### config.mk
export PLATFORM = asap7
export DESIGN_NAME = ai3c_lane_serializer
export DESIGN_NICKNAME = d
export VERILOG_FILES = /design/src/rtl/ai3c_lane_pkg.sv /design/src/rtl/ai3c_scl_timer.sv /design/src/rtl/ai3c_lane_serializer.sv
export SDC_FILE = /design/constraint.sdc
export NUM_CORES = 1
export LEC_CHECK = 0
export ABC_AREA = 1
export BUFFER_PORTS_ARGS = -buffer_cell BUFx4_ASAP7_75t_R
export CAP_MARGIN = 15
export CORE_MARGIN = 1
export CORE_UTILIZATION = 45
export CORNER = WC
export CTS_BUF_LIST = BUFx8_ASAP7_75t_R
export DETAILED_ROUTE_END_ITERATION = 12
export GPL_TIMING_DRIVEN = 0
export HOLD_SLACK_MARGIN = 5.0
export PLACE_DENSITY = 0.65
export REMOVE_ABC_BUFFERS = 1
export SLEW_MARGIN = 5
export SYNTH_ARGS = -nofsm -noshare
export SYNTH_HDL_FRONTEND = slang
export SYNTH_SLANG_ARGS = --single-unit
### constraint.sdc
# times in ps, capacitances in fF
create_clock -name clk_i -period 977 [get_ports clk_i]
set_input_delay 48.85 -clock clk_i [delete_from_list [all_inputs] [get_ports clk_i]]
set_output_delay 48.85 -clock clk_i [all_outputs]
set_load 10 [all_outputs]
### src/rtl/ai3c_lane_pkg.sv
// Shared types and helpers for the I3C lane serializer.
package ai3c_lane_pkg;

  typedef enum logic [2:0] {
    StIdle,
    StLow,
    StHigh,
    StNinthLow,
    StNinthHigh,
    StDone
  } lane_state_e;

  // Odd parity (T-bit): 1 when the word has an even number of ones.
  // Callers zero-extend the word, which does not change its parity.
  function automatic logic odd_parity(input logic [63:0] d);
    return ~^d;
  endfunction

  // Phase lengths of 0 behave as 1 cycle.
  function automatic logic [31:0] clamp1(input logic [31:0] v);
    return (v == 32'd0) ? 32'd1 : v;
  endfunction

endpackage

### src/rtl/ai3c_scl_timer.sv
// SCL phase down-counter: load a length-1 value, expired_o is high once it reaches 0.
module ai3c_scl_timer #(
  parameter int unsigned CNT_W = 8
) (
  input  logic             clk_i,
  input  logic             rst_i,
  input  logic             load_i,
  input  logic [CNT_W-1:0] load_val_i,
  output logic             expired_o
);

  logic [CNT_W-1:0] cnt_q;

  // Load on phase entry, otherwise count down and hold at zero.
  always_ff @(posedge clk_i) begin
    if (rst_i) begin
      cnt_q <= '0;
    end else if (load_i) begin
      cnt_q <= load_val_i;
    end else if (cnt_q != '0) begin
      cnt_q <= cnt_q - CNT_W'(1);
    end
  end

  assign expired_o = (cnt_q == '0);

endmodule

### src/rtl/ai3c_lane_serializer.sv
// Multi-lane I3C SDA/SCL serializer: drives SCL, shifts words MSB-first across the lanes,
// samples the lanes on each SCL rise and optionally runs a 9th-bit (T-bit/ACK) phase.
module ai3c_lane_serializer
  import ai3c_lane_pkg::*;
#(
  parameter int unsigned LANE_NUM = 1,
  parameter int unsigned DATA_W   = 8,
  parameter int unsigned CNT_W    = 8
) (
  input  logic                clk_i,
  input  logic                rst_i,
  input  logic [CNT_W-1:0]    cfg_t_low,
  input  logic [CNT_W-1:0]    cfg_t_high,
  input  logic                cfg_od_mode,
  input  logic                cfg_ninth_en,
  input  logic                tx_valid,
  output logic                tx_ready,
  input  logic [DATA_W-1:0]   tx_data,
  output logic                rx_valid,
  output logic [DATA_W-1:0]   rx_data,
  output logic                rx_ninth,
  output logic                busy,
  output logic                scl_o,
  output logic [LANE_NUM-1:0] sda_o,
  output logic [LANE_NUM-1:0] sda_oe,
  input  logic [LANE_NUM-1:0] sda_i
);

  if (DATA_W % LANE_NUM != 0) begin : g_bad_width
    $fatal(1, "DATA_W must be a multiple of LANE_NUM");
  end

  localparam int unsigned NumBeats = DATA_W / LANE_NUM;
  localparam int unsigned BeatW    = (NumBeats > 1) ? $clog2(NumBeats) : 1;

  lane_state_e         state_q;
  logic [DATA_W-1:0]   data_q, rx_sh_q, rx_sh_d, data_shl, rx_data_q;
  logic [CNT_W-1:0]    tl_q, th_q, timer_val;
  logic [BeatW-1:0]    beat_q;
  logic [LANE_NUM-1:0] beat_first, beat_next, sda_o_q, sda_oe_q;
  logic                od_q, ninth_q, par_q, first_q, nin_q, nin_d;
  logic                scl_q, ready_q, busy_q, rx_valid_q, rx_ninth_q;
  logic                accept, timer_load, expired;

  // Beat slices, receive shift and handshake decode.
  always_comb begin
    accept     = (state_q == StIdle) && tx_valid;
    data_shl   = data_q << LANE_NUM;
    beat_first = tx_data[DATA_W-1 -: LANE_NUM];
    beat_next  = data_shl[DATA_W-1 -: LANE_NUM];
    rx_sh_d    = rx_sh_q;
    nin_d      = nin_q;
    if (state_q == StHigh && first_q) rx_sh_d = (rx_sh_q << LANE_NUM) | DATA_W'(sda_i);
    if (state_q == StNinthHigh && first_q) nin_d = sda_i[0];
  end

  // Timer reload on accept and at the end of every SCL phase.
  always_comb begin
    timer_load = accept;
    if (state_q inside {StLow, StHigh, StNinthLow, StNinthHigh}) timer_load = expired;
    case (state_q)
      StIdle:             timer_val = CNT_W'(clamp1(32'(cfg_t_low)) - 32'd1);
      StLow, StNinthLow:  timer_val = th_q - CNT_W'(1);
      default:            timer_val = tl_q - CNT_W'(1);
    endcase
  end

  ai3c_scl_timer #(
    .CNT_W(CNT_W)
  ) u_timer (
    .clk_i     (clk_i),
    .rst_i     (rst_i),
    .load_i    (timer_load),
    .load_val_i(timer_val),
    .expired_o (expired)
  );

  // Transfer sequencer with registered bus and handshake outputs.
  always_ff @(posedge clk_i) begin
    if (rst_i) begin
      state_q    <= StIdle;
      data_q     <= '0;
      rx_sh_q    <= '0;
      rx_data_q  <= '0;
      tl_q       <= CNT_W'(1);
      th_q       <= CNT_W'(1);
      beat_q     <= '0;
      od_q       <= 1'b0;
      ninth_q    <= 1'b0;
      par_q      <= 1'b0;
      first_q    <= 1'b0;
      nin_q      <= 1'b0;
      scl_q      <= 1'b1;
      sda_o_q    <= '0;
      sda_oe_q   <= '0;
      ready_q    <= 1'b1;
      busy_q     <= 1'b0;
      rx_valid_q <= 1'b0;
      rx_ninth_q <= 1'b0;
    end else begin
      first_q    <= timer_load;
      rx_valid_q <= 1'b0;
      rx_sh_q    <= rx_sh_d;
      nin_q      <= nin_d;
      case (state_q)
        StIdle: if (accept) begin
          data_q   <= tx_data;
          tl_q     <= CNT_W'(clamp1(32'(cfg_t_low)));
          th_q     <= CNT_W'(clamp1(32'(cfg_t_high)));
          od_q     <= cfg_od_mode;
          ninth_q  <= cfg_ninth_en;
          par_q    <= odd_parity(64'(tx_data));
          beat_q   <= '0;
          state_q  <= StLow;
          scl_q    <= 1'b0;
          sda_o_q  <= cfg_od_mode ? '0 : beat_first;
          sda_oe_q <= cfg_od_mode ? ~beat_first : '1;
          ready_q  <= 1'b0;
          busy_q   <= 1'b1;
        end
        StLow, StNinthLow: if (expired) begin
          state_q <= (state_q == StLow) ? StHigh : StNinthHigh;
          scl_q   <= 1'b1;
        end
        StHigh, StNinthHigh: if (expired) begin
          if (state_q == StHigh && beat_q != BeatW'(NumBeats - 1)) begin
            beat_q   <= beat_q + BeatW'(1);
            data_q   <= data_shl;
            state_q  <= StLow;
            scl_q    <= 1'b0;
            sda_o_q  <= od_q ? '0 : beat_next;
            sda_oe_q <= od_q ? ~beat_next : '1;
          end else if (state_q == StHigh && ninth_q) begin
            // Push-pull drives the T-bit on lane 0; open-drain releases for the ACK.
            state_q  <= StNinthLow;
            scl_q    <= 1'b0;
            sda_o_q  <= od_q ? '0 : LANE_NUM'(par_q);
            sda_oe_q <= od_q ? '0 : LANE_NUM'(1);
          end else begin
            state_q    <= StDone;
            scl_q      <= 1'b1;
            sda_o_q    <= '0;
            sda_oe_q   <= '0;
            rx_valid_q <= 1'b1;
            rx_data_q  <= rx_sh_d;
            rx_ninth_q <= ninth_q & nin_d;
          end
        end
        StDone: begin
          state_q <= StIdle;
          ready_q <= 1'b1;
          busy_q  <= 1'b0;
        end
        default: state_q <= StIdle;
      endcase
    end
  end

  assign tx_ready = ready_q;
  assign busy     = busy_q;
  assign rx_valid = rx_valid_q;
  assign rx_data  = rx_data_q;
  assign rx_ninth = rx_ninth_q;
  assign scl_o    = scl_q;
  assign sda_o    = sda_o_q;
  assign sda_oe   = sda_oe_q;

endmodule

### Word-level counts from Yosys, hierarchy flattened

Cells that the tools add are included.

* register bits after elaboration: 65
* input port bits: 30
* output and inout bits: 15
* word-level logic and storage cells: 117

* add/subtract/negate cells: 5
* equality and inequality tests: 10
* mux-type cells: 48
* bitwise logic cells: 8
* reduce and logical (&&, ||, !) cells: 26

Operator list (count)
* $reduce_xnor 64->1: 1
* $mux 8: 5
* $sub 8x1->8 const B: 4
* $mux 3: 9
* $logic_not 8->1: 3
* $mux 1: 22
* $mux 7: 3
* $pmux 8 s2: 1
* $pmux 7 s2: 1
* $reduce_and 4->1: 3
* $pmux 3 s3: 1
* $ne 2x2->1 const B: 4
* $or 8x1->8: 1
* $pmux 1 s2: 4
* $reduce_bool 8->1: 1
* $eq 3x2->1 const B: 2
* $eq 3x3->1 const B: 2
* $not 1->1: 6
* $pmux 3 s2: 1
* $reduce_and 3->1: 2
* $reduce_bool 2->1: 3
* $logic_and 1x1->1: 5
* $reduce_and 2->1: 2
* $reduce_bool 4->1: 1
* other kinds (9): 10

### Logic depth before layout (Yosys ltp)

Gate-level depths: netlist (run 1).

* word-level depth: 6
* gate-level depth with buffers: 13
* mapped depth without buffers: 12

### By module

From an unflattened synthesis (run 1), not the netlist that was laid out.

* cells, all modules: 497
* area, all modules: 59.924 µm²

Modules (own cells, without submodules)
* ai3c_lane_serializer: instances 1, cells each 429, area an instance 51.263 µm², seq. area each 16.621 µm²
* ai3c_scl_timer: instances 1, cells each 68, area an instance 8.661 µm², seq. area each 2.333 µm²

### Least setup slack after synthesis (run 1)

OpenSTA, ideal clock, no wires.

* path type: flip-flop to flip-flop
* start: reg u_timer.cnt_q[5]
* end: reg u_timer.cnt_q[3]
* library setup time: 29.1 ps
* arrival: 480.0 ps
* required time: 947.9 ps
* slack: 467.9 ps
* stages on the path, launching flop included: 11
* path buffers: 0
* clock period less this slack: 509.1 ps
* cell sequence: DFFHQNx1 > NAND2x1 > NOR2x1 > NAND2x1 > INVx1 > AOI21x1 > NAND2x1 > NAND2x2 > NOR3x2 > XOR2x2 > NOR2x2

* longest elaborated chain between the ends: 3

Ends and longest elaborated chain
* start: declaration: RTL line ai3c_scl_timer.sv:12 `logic [CNT_W-1:0] cnt_q;`
* start signal: assignment: RTL line ai3c_scl_timer.sv:19 `cnt_q <= load_val_i;`
* start signal: assignment: RTL line ai3c_scl_timer.sv:21 `cnt_q <= cnt_q - CNT_W'(1);`
* $logic_not 8->1: RTL line ai3c_scl_timer.sv:25 `assign expired_o = (cnt_q == '0);`
* $mux 1: RTL line ai3c_lane_serializer.sv:60 `if (state_q inside {StLow, StHigh, StNinthLow, StNinthHigh}) timer_load = expired;`
* $mux 8 / $reduce_bool 2->1 (equally long branches)

Parallel ways exist; a longest one is shown, timed or not.
A chain may end at the register's enable or synchronous reset.

### Worst setup path in the final report (run 1)

* start: reg state_q[1]
* end: reg rx_data_q[1], in the netlist rx_data[1]

* longest elaborated chain between the ends: 4

Ends and longest elaborated chain
* start: declaration: RTL line ai3c_lane_serializer.sv:36 `lane_state_e state_q;`
* start signal: assignment: RTL line ai3c_lane_serializer.sv:81 `state_q <= StIdle;`
* start signal: assignment: RTL line ai3c_lane_serializer.sv:114 `state_q <= StLow;`
* start signal: assignment: RTL line ai3c_lane_serializer.sv:122 `state_q <= (state_q == StLow) ? StHigh : StNinthHigh;`
* $eq 3x2->1
* $logic_and 1x1->1 (on tied branches): RTL line ai3c_lane_serializer.sv:133, ai3c_lane_serializer.sv:126
* $not 1->1 (no source line)
* $reduce_and 4->1 (no source line)
* end signal: assignment: RTL line ai3c_lane_serializer.sv:145 `rx_data_q <= rx_sh_d;`
* end: declaration: RTL line ai3c_lane_serializer.sv:37 `logic [DATA_W-1:0] data_q, rx_sh_q, rx_sh_d, data_shl, rx_data_q;`

Parallel ways exist; a longest one is shown, timed or not.

==> results of run 1 <==
-- registers in the layout, indices dropped and copies added (netlist names), 3 cells and up --
name           flops
data_q             7
state_q            3
u_timer.cnt_q      8
rx_data            8
beat_q             3
tl_q               8
th_q               8
rx_sh_q            8
-- stage by stage --
step                      area (µm²)  setup slack (ps)  std cells
final                           63.5               249        587
after global routing            63.5               217        587
after CTS                       63.5               247        587
after detailed placement        61.3               250        571
after global placement          60.7               251        568
after floorplan                 53.9               323        442
-- worst reg2reg max path: cells and delay by family (launching register included) --
family	cells	stage delay, ps
buffers and inverters	1	86
DFF	1	145
and+or+nand+nor	5	397
AOI/OAI and AO/OA	2	75
-- per-layer routing --
layer  vias up  share of wire [%]  global-route usage, %
M7           -                  0                      0
M3         137                 47                   13.6
M6           0                  0                      0
M5           0                2.9                   2.62
M2        1995                 44                   17.4
M1        1569                  -                      -
M4          29                6.2                   2.64
-- power by group --
part	switching, W	total, W	internal, W
clock	0.0000240	0.0000529	0.0000288
combinational	0.000125	0.000205	0.0000794
sequential	0.0000132	0.000107	0.0000940
total	0.000163	0.000366	0.000202
-- cells in the mapped netlist (all sizes together) (3+ instances only) --
master  number
INV         74
OAI22        4
OR3          9
NOR3         3
XOR2         8
AO21        39
AOI21       24
NOR2        43
AND3        17
AO32         4
NAND3        5
OAI21       20
DFFHQN      65
NAND2       71
OA211       10
BUF         28
OA21        31
AND2        10
-- cell type report --
cell class	instances	share of cell area (%)
Sequential cell	65	29.9
Timing Repair Buffer	47	7.95
Multi-Input combinational cell	303	49.6
Clock buffer	10	2.76
Inverter	74	5.38
Tap cell	82	3.77
Clock inverter	6	0.643
-- worst paths after layout --
path / from / end / slack [ps] / cells past startpoint
hold / removal: cfg_t_high[6] / th_q[6] / 18 / 3
setup / recovery: state_q[1] / rx_data[1] / 249 / 8
setup reg to reg: state_q[1] / rx_data[1] / 249 / 8
hold reg to reg: rx_data[5] / rx_data[5] / 77 / 1
-- logic make-up after synthesis --
kind of cell / synth area share, %
buffers and inverters: 10.6
XOR/XNOR: 2.27
flip-flops: 33.6
AND/OR/NAND/NOR: 28.1
AO/OA/AOI/OAI: 25.4
==> results.md, run 1 <==
- Yosys warns: 1
- CP delay by family, top: simple AND/OR/NAND/NOR gates
- Startpoint types: flop
- WHS: 18.1 ps
- Status: complete, no violations
- Commonest cells after routing, fill and taps aside: INVx1 (67), DFFHQNx1 (65), NAND2x1 (60)
- Routability cong.: 0.537
- FILL cells: 667
- Fmax: roughly 1400 MHz
- Worst-Skew Late Latency: roughly 76 ps
- Pwr Density: 5760 nW/µm²
- Worst IR Drop VDD: between 2 and 3 mV
- Worst Path Buf+Inv: 1
- Ant diodes: 0
- Routed wl M3: 465 µm
- Max_slew headroom: 40.3%
- Vias: around 3.7k
- Largest net degree at the start of global routing: 27
- Core area: 123 µm²
- Drc violations: 0
- Setup_tns: 0 ps
- Initial core utilization: 45.9%
- CP max stage cell: DFFHQNx1
- Row count: 41
- Top cell type's share of synthesized area: 33.6%
- I/O Buffers: 44
- Resized Gates After CTS: 0
- Global route overflow: 0
- Die width: 13.2 µm
- Footprint of the multi-input gates: around 32 µm²
- Tmin final: 728 ps
- Wire length per cell: 1.70 µm
- Pre-antenna DRT Iters: 4
- Most frequent CP cell: NOR2x2
- CTS root buf: BUFx8
- M4 Routed Length: 62 µm
- Post-synthesis register bit count: 65
- Primary FF master, synth: DFFHQNx1
- Clk sinks: 65
- Worst Setup End Kind: flop
- Mapped cell area: 56.5 µm²
- Crit path cell chain: NOR3x1 > NOR2x2 > NOR2x2 > AND2x2 > NAND2x1 > INVx1 > AO21x1 > AOI21x1
- FF+latch area: 19.0 µm²
- First-pass GRT wire length: 1670 µm
- Final Max Tran Viols: 0
- Syn Area/Cell: 0.120 µm²
- Nets@finish: 530
- Hold buffer count at CTS: 0
- Crit Path Class: reg -> reg
- HP Class: in -> reg
- Max Buffers Root-to-Sink: 2
- Most area-consuming cells after synthesis: DFFHQNx1 (34%), NAND2x1 (9.3%), AO21x1 (6.0%)
- Crit path DAT: between 700 and 800 ps
- RSZ-0062 raised after global routing: no
- Vias in the first global route: 3632
- Leakage: 742 nW
- CP max FO: 12
- Layout cell share with drive strength beyond 1: between 20 and 30%
- Req. time, crit path: 1027 ps
- Hpwl dp: 737 µm
- Clock slew at reported path FFs: 22 ps
- Die area: 174 µm²
- Mapped Cells: 470
- Die H: 13.2 µm
- Fin. Hold Viols: 0
- Final cycle utilization of the critical path: 74.5%
- Most common cell after layout, fill and taps aside: INVx1
- I/O pin count: 45
- Slew @ Worst Pin: 191 ps
- Post-layout util: 51.5%
- Setup bufs post-CTS: 0
- Final Power: 0.000366 W
- Post-synth ARST share: 0%
- Post-DRT Antenna Nets: 0
- Max-cap violations: 0
- CTS H-Tree Depth: 3
- Post-Route WL: 996 µm
- Iteration-0 DRC Markers: 61
- Cell accounting for the most synthesized area: DFFHQNx1
- Clk_skew: slightly below 4 ps
- Gr usage total: 7.36%
- Vias per cell: 6.35
- CTS tree: built
- Final setup violating endpoints: 0
- TritonCTS Buffers: 9
- CP max stage delay: 145 ps
- Register area share after synthesis: approximately 34%
- Wl on M2: between 400 and 500 µm
- Cell variety after synth: 32
- P&R area growth vs syn: 12.4%
(Power assumes the default switching activity.)
==> run 2: changes to the inputs <==
--- a/config.mk
+++ b/config.mk
@@ -15,7 +15,7 @@
 export DETAILED_ROUTE_END_ITERATION = 12
 export GPL_TIMING_DRIVEN = 0
 export HOLD_SLACK_MARGIN = 5.0
-export PLACE_DENSITY = 0.65
+export PLACE_DENSITY = 0.68
 export REMOVE_ABC_BUFFERS = 1
 export SLEW_MARGIN = 5
 export SYNTH_ARGS = -nofsm -noshare
==> constraint.sdc (replaced) <==
# times in ps, capacitances in fF
create_clock -name clk_i -period 654 [get_ports clk_i]
set_input_delay 32.7 -clock clk_i [delete_from_list [all_inputs] [get_ports clk_i]]
set_output_delay 32.7 -clock clk_i [all_outputs]
set_load 10 [all_outputs]
==> results.md, run 2 (synthesis gave the netlist of run 1 again) <==
- Iteration-0 DRC Markers: 30
- Reg2reg start: state_q[1]
- WHS: about 9.9 ps
- Die width: 13.2 µm
- Worst hold start: cfg_t_low[5]
- Final Max Tran Viols: 0
- Clk sinks: between 60 and 70
- Slew @ Worst Pin: 140 ps
- Req. time, crit path: 707 ps
- Most common cell after layout, fill and taps aside: INVx1
- CTS root buf: BUFx8
- Core area: 123 µm²
- Switching power: 0.000243 W
- Max-cap violations: 0
- Flop pwr share: 29.4%
- Drc violations: 0
- Commonest cells after routing, fill and taps aside: INVx1 (66), DFFHQNx1 (62), NAND2x1 (59)
- Vias: 3687
- Startpoint types: flop
- FILL cells: about 640
- Wl on M2: 414 µm
- Vias in the first global route: 3650
- Pre-antenna DRT Iters: 4
- I/O Buffers: 44
- Largest net degree at the start of global routing: 27
- Pwr Density: between 8000 and 9000 nW/µm²
- Nets@finish: ~540
- Gr usage total: 7.17%
- Worst-Skew Late Latency: 74 ps
- Routed wl M3: 471 µm
- Crit path DAT: 678 ps
- I/O pin count: 45
- CTS H-Tree Depth: 3
- Leakage: 755 nW
- Post-Route WL: 971 µm
- Initial core utilization: 45.9%
- Worst IR Drop VDD: 4.62 mV
- Worst Setup End Kind: flop
- Tmin final: roughly 630 ps
- Setup ws final: 28.6 ps
- Final cycle utilization of the critical path: 95.6%
- Hpwl dp: ~730 µm
- RSZ-0062 raised after global routing: no
- Final setup violating endpoints: 0
- Wire length per cell: 1.63 µm
- Die area: between 150 and 200 µm²
- HP Class: in -> reg
- CTS tree: built
- Row count: 41
- Clock slew at reported path FFs: about 22 ps
- Max_slew headroom: 56.2%
- Place WS: -67.4 ps
- Switch share: 44.4%
- Clock power share: 14.1%
- CP max FO: 26
- Crit Path Class: reg -> reg
- Fmax: 1600 MHz
- Fin. Hold Viols: 0
- P&R area growth vs syn: 13.8%
- Max Buffers Root-to-Sink: 2
- Post-DRT Antenna Nets: 0
- Internal power: 0.000304 W
- Combinational share of power: roughly 56%
- M4 Routed Length: 59 µm
- Status: complete, no violations
- Clk_skew: 3.85 ps
- Crit. Startpoint: state_q[1]
- Post-layout util: a little over half
- Die H: 13.2 µm
- Global route overflow: 0
- Routability cong.: 0.527
- Layout cell share with drive strength beyond 1: 31.3%
- Ant diodes: 0
- Vias per cell: slightly above 6
- Setup_tns: 0 ps
- First-pass GRT wire length: 1660 µm
- TritonCTS Buffers: 9
run 2: final timing paths:
check | endpoint | slack (ps) | depth (start not counted)
min reg2reg | rx_data[4] | 78 | 1
max | u_timer.cnt_q[5] | 29 | 12
min | tl_q[5] | 10 | 2
max reg2reg | u_timer.cnt_q[5] | 29 | 12
run 2: critical path: stages, from the launching register on:
cell,delay [ps]
DFFHQNx2,137
NAND2x2,47
NOR2x2,40
AND2x4,70
INVx5,55
OAI21x1,66
NAND2x1,36
NAND2x1,27
NOR2x1,36
NAND2x1,26
INVx1,20
NAND2x1,16
AOI21x1,18
run 2: layout make-up:
class | instances | area (µm²) | share of cell area (%)
clock buffer | 10 | 1.75 | 2.72
clock inverter | 6 | 0.408 | 0.635
inverter | 74 | 3.47 | 5.40
multi-input combinational | 303 | 31.7 | 49.3
sequential | 65 | 19.0 | 29.6
tap | 82 | 2.39 | 3.72
timing repair buffer | 54 | 5.55 | 8.64
run 2: stage by stage:
step | cell area (µm²) | instances | total power, W
floorplan | 53.9 | 442 | 0.000424
global placement | 60.7 | 568 | 0.000465
detailed placement | 61.3 | 571 | 0.000471
CTS | 63.7 | 588 | 0.000548
global route | 64.3 | 594 | 0.000572
finish | 64.3 | 594 | 0.000548
run 2: per-layer routing:
metal / vias up / share of wire, % / global-route usage (%)
M1: 1581 / - / -
M2: 1941 / 43 / 16.7
M3: 130 / 49 / 13.9
M4: 35 / 6.1 / 2.49
M5: 0 / 2.7 / 2.04
M6: 0 / 0 / 0
M7: - / 0 / 0
run 2: timing repair:
item | CTS | global route
setup buffers | 0 | 2
resized for setup | 5 | 4
hold endpoints to repair | 1 | 4
endpoints found under the setup margin | 14 | 13
hold buffers | 1 | 4
run 2: power groups by stage:
stage	combinational, W	sequential [W]	clock [W]
floorplan	0.000263	0.000162	0
detailed placement	0.000307	0.000164	0
CTS	0.000308	0.000161	0.0000787
global placement	0.000301	0.000164	0
global route	0.000326	0.000163	0.0000826
finish	0.000310	0.000161	0.0000772
==> run 3: changes to the inputs <==
--- a/config.mk
+++ b/config.mk
@@ -6,7 +6,7 @@
 export NUM_CORES = 1
 export LEC_CHECK = 0
 export ABC_AREA = 1
-export BUFFER_PORTS_ARGS = -buffer_cell BUFx4_ASAP7_75t_R
+export BUFFER_PORTS_ARGS = -buffer_cell BUFx2_ASAP7_75t_R
 export CAP_MARGIN = 15
 export CORE_MARGIN = 1
 export CORE_UTILIZATION = 45
==> results.md, run 3 (synthesis gave the netlist of run 1 again) <==
- Fmax: approximately 1600 MHz
- Commonest cells after routing, fill and taps aside: INVx1 (65), DFFHQNx1 (62), BUFx2 (62)
- Final Max Tran Viols: 0
- Clk sinks: between 60 and 70
- CTS root buf: BUFx8
- Routability cong.: between 0.5 and 0.6
- Wire length per cell: approximately 1.6 µm
- Layout cell share with drive strength beyond 1: 32.9%
- P&R area growth vs syn: 13.3%
- Wl on M2: 399 µm
- Drc violations: 0
- Core area: 123 µm²
- First-pass GRT wire length: 1640 µm
- Ant diodes: 0
- Layout Cells excl Fill: 605
- Die area: 174 µm²
- Most frequent CP cell: NAND2x1
- FILL cells: around 660
- Worst Path Buf+Inv: 2
- CP max stage cell: DFFHQNx2
- Routed wl M3: 475 µm
- I/O pin count: between 40 and 50
- Startpoint types: flop
- Tmin final: 621 ps
- Clock slew at reported path FFs: 21 ps
- Max Buffers Root-to-Sink: 2
- Pre-antenna DRT Iters: 3
- Max_slew headroom: 42.0%
- Largest net degree at the start of global routing: 27
- Post-DRT Antenna Nets: 0
- Fin. Hold Viols: 0
- Row count: between 40 and 50
- Vias in the first global route: 3555
- Most common cell after layout, fill and taps aside: INVx1
- Crit path cell chain: NAND2x2 > NOR2x2 > AND2x4 > INVx4 > OAI21x1 > NAND2x1 > NAND2x1 > NOR2x1 > NAND2x1 > INVx1 > NAND2x1 > AOI21x1
- Vias: between 3k and 4k
- Req. time, crit path: 709 ps
- Post-DP Area: 60.0 µm²
- RSZ-0062 raised after global routing: no
- Die H: approximately 13 µm
- Worst-Skew Late Latency: around 76 ps
- CTS H-Tree Depth: 3
- Crit Path Class: reg -> reg
- Vias per cell: 6.28
- Gr usage total: a little over 7%
- CTS tree: built
- Pwr Density: approximately 8600 nW/µm²
- Max-cap violations: 0
- Crit path DAT: 676 ps
- Initial core utilization: 45.9%
- Worst Setup End Kind: flop
- Post-layout util: 52.0%
- Global route overflow: 0
- CP max FO: 26
- Worst IR Drop VDD: between 4 and 5 mV
- Nets@finish: 548
- Leakage: approximately 730 nW
- M4 Routed Length: approximately 76 µm
- CP delay by family, top: simple AND/OR/NAND/NOR gates
- Final setup violating endpoints: 0
- Setup ws final: 32.6 ps
- TritonCTS Buffers: 9
- I/O Buffers: 44
- Iteration-0 DRC Markers: 85
- CP max stage delay: ~140 ps
- Slew @ Worst Pin: 186 ps
- Placed insts: 571
- Final cycle utilization of the critical path: 95.0%
- Final Instance Area: ~64 µm²
- Post-Route WL: 982 µm
- Hpwl dp: 740 µm
- HP Class: in -> reg
- Clk_skew: 4.20 ps
- Die width: approximately 13 µm
- Place WS: -71.7 ps
- Status: complete, no violations
run 3: cell types whose count changed in the layout (fill, tap and decap cells not counted), sizes merged:
cell | previous run | this run
BUF | 64 | 77
INV | 80 | 78
run 3: metal layers:
metal / global-route usage [%] / share of wire (%)
M7: 0 / 0
M6: 0 / 0
M5: 2.53 / 3.2
M4: 3.19 / 7.7
M3: 13.8 / 48
M2: 16.1 / 41
run 3: path summary, 6_finish.rpt:
check | slack (ps) | from | cells after the start | to
worst min-delay path | 9 | cfg_ninth_en | 2 | ninth_q
worst max-delay path | 33 | state_q[1] | 12 | u_timer.cnt_q[5]
worst min register to register | 78 | rx_data[4] | 1 | rx_data[4]
worst max register to register | 33 | state_q[1] | 12 | u_timer.cnt_q[5]
run 3: timing repair:
item | CTS | global route
pin swaps | 0 | 0
hold buffers | 13 | 1
gates resized for setup | 5 | 3
endpoints found under the setup margin | 15 | 14
endpoints found under the hold margin | 13 | 1
setup buffers | 0 | 4
run 3: area by class of cell:
type / instances / area [µm²] / share of cell area [%]
multi-input combinational: 303 / 31.7 / 49.5
sequential: 65 / 19.0 / 29.7
timing repair buffer: 65 / 5.04 / 7.88
inverter: 74 / 3.46 / 5.40
tap: 82 / 2.39 / 3.74
clock buffer: 12 / 2.10 / 3.28
clock inverter: 4 / 0.306 / 0.478
run 3: per-stage QoR:
step	setup TNS, ps	hold WS (ps)	power (W)
2_1_floorplan	0	24.0	0.000424
3_3_place_gp	-793	75.9	0.000460
3_5_place_dp	-743	73.4	0.000465
4_1_cts	0	6.34	0.000552
5_1_grt	0	5.04	0.000576
6_report	0	8.83	0.000552
run 3: report_power, final:
group	switching, W	total [W]	leakage (nW)	internal (W)
registers	0.0000199	0.000161	179	0.000141
clock network	0.0000350	0.0000855	44.2	0.0000504
logic	0.000188	0.000306	503	0.000117
run 3: worst register-to-register path, stage by stage, from the launching register on:
cell and delay (ps):
DFFHQNx2 137, NAND2x2 48, NOR2x2 40, AND2x4 70, INVx4 66, OAI21x1 64, NAND2x1 34, NAND2x1 26
NOR2x1 36, NAND2x1 26, INVx1 19, NAND2x1 16, AOI21x1 18
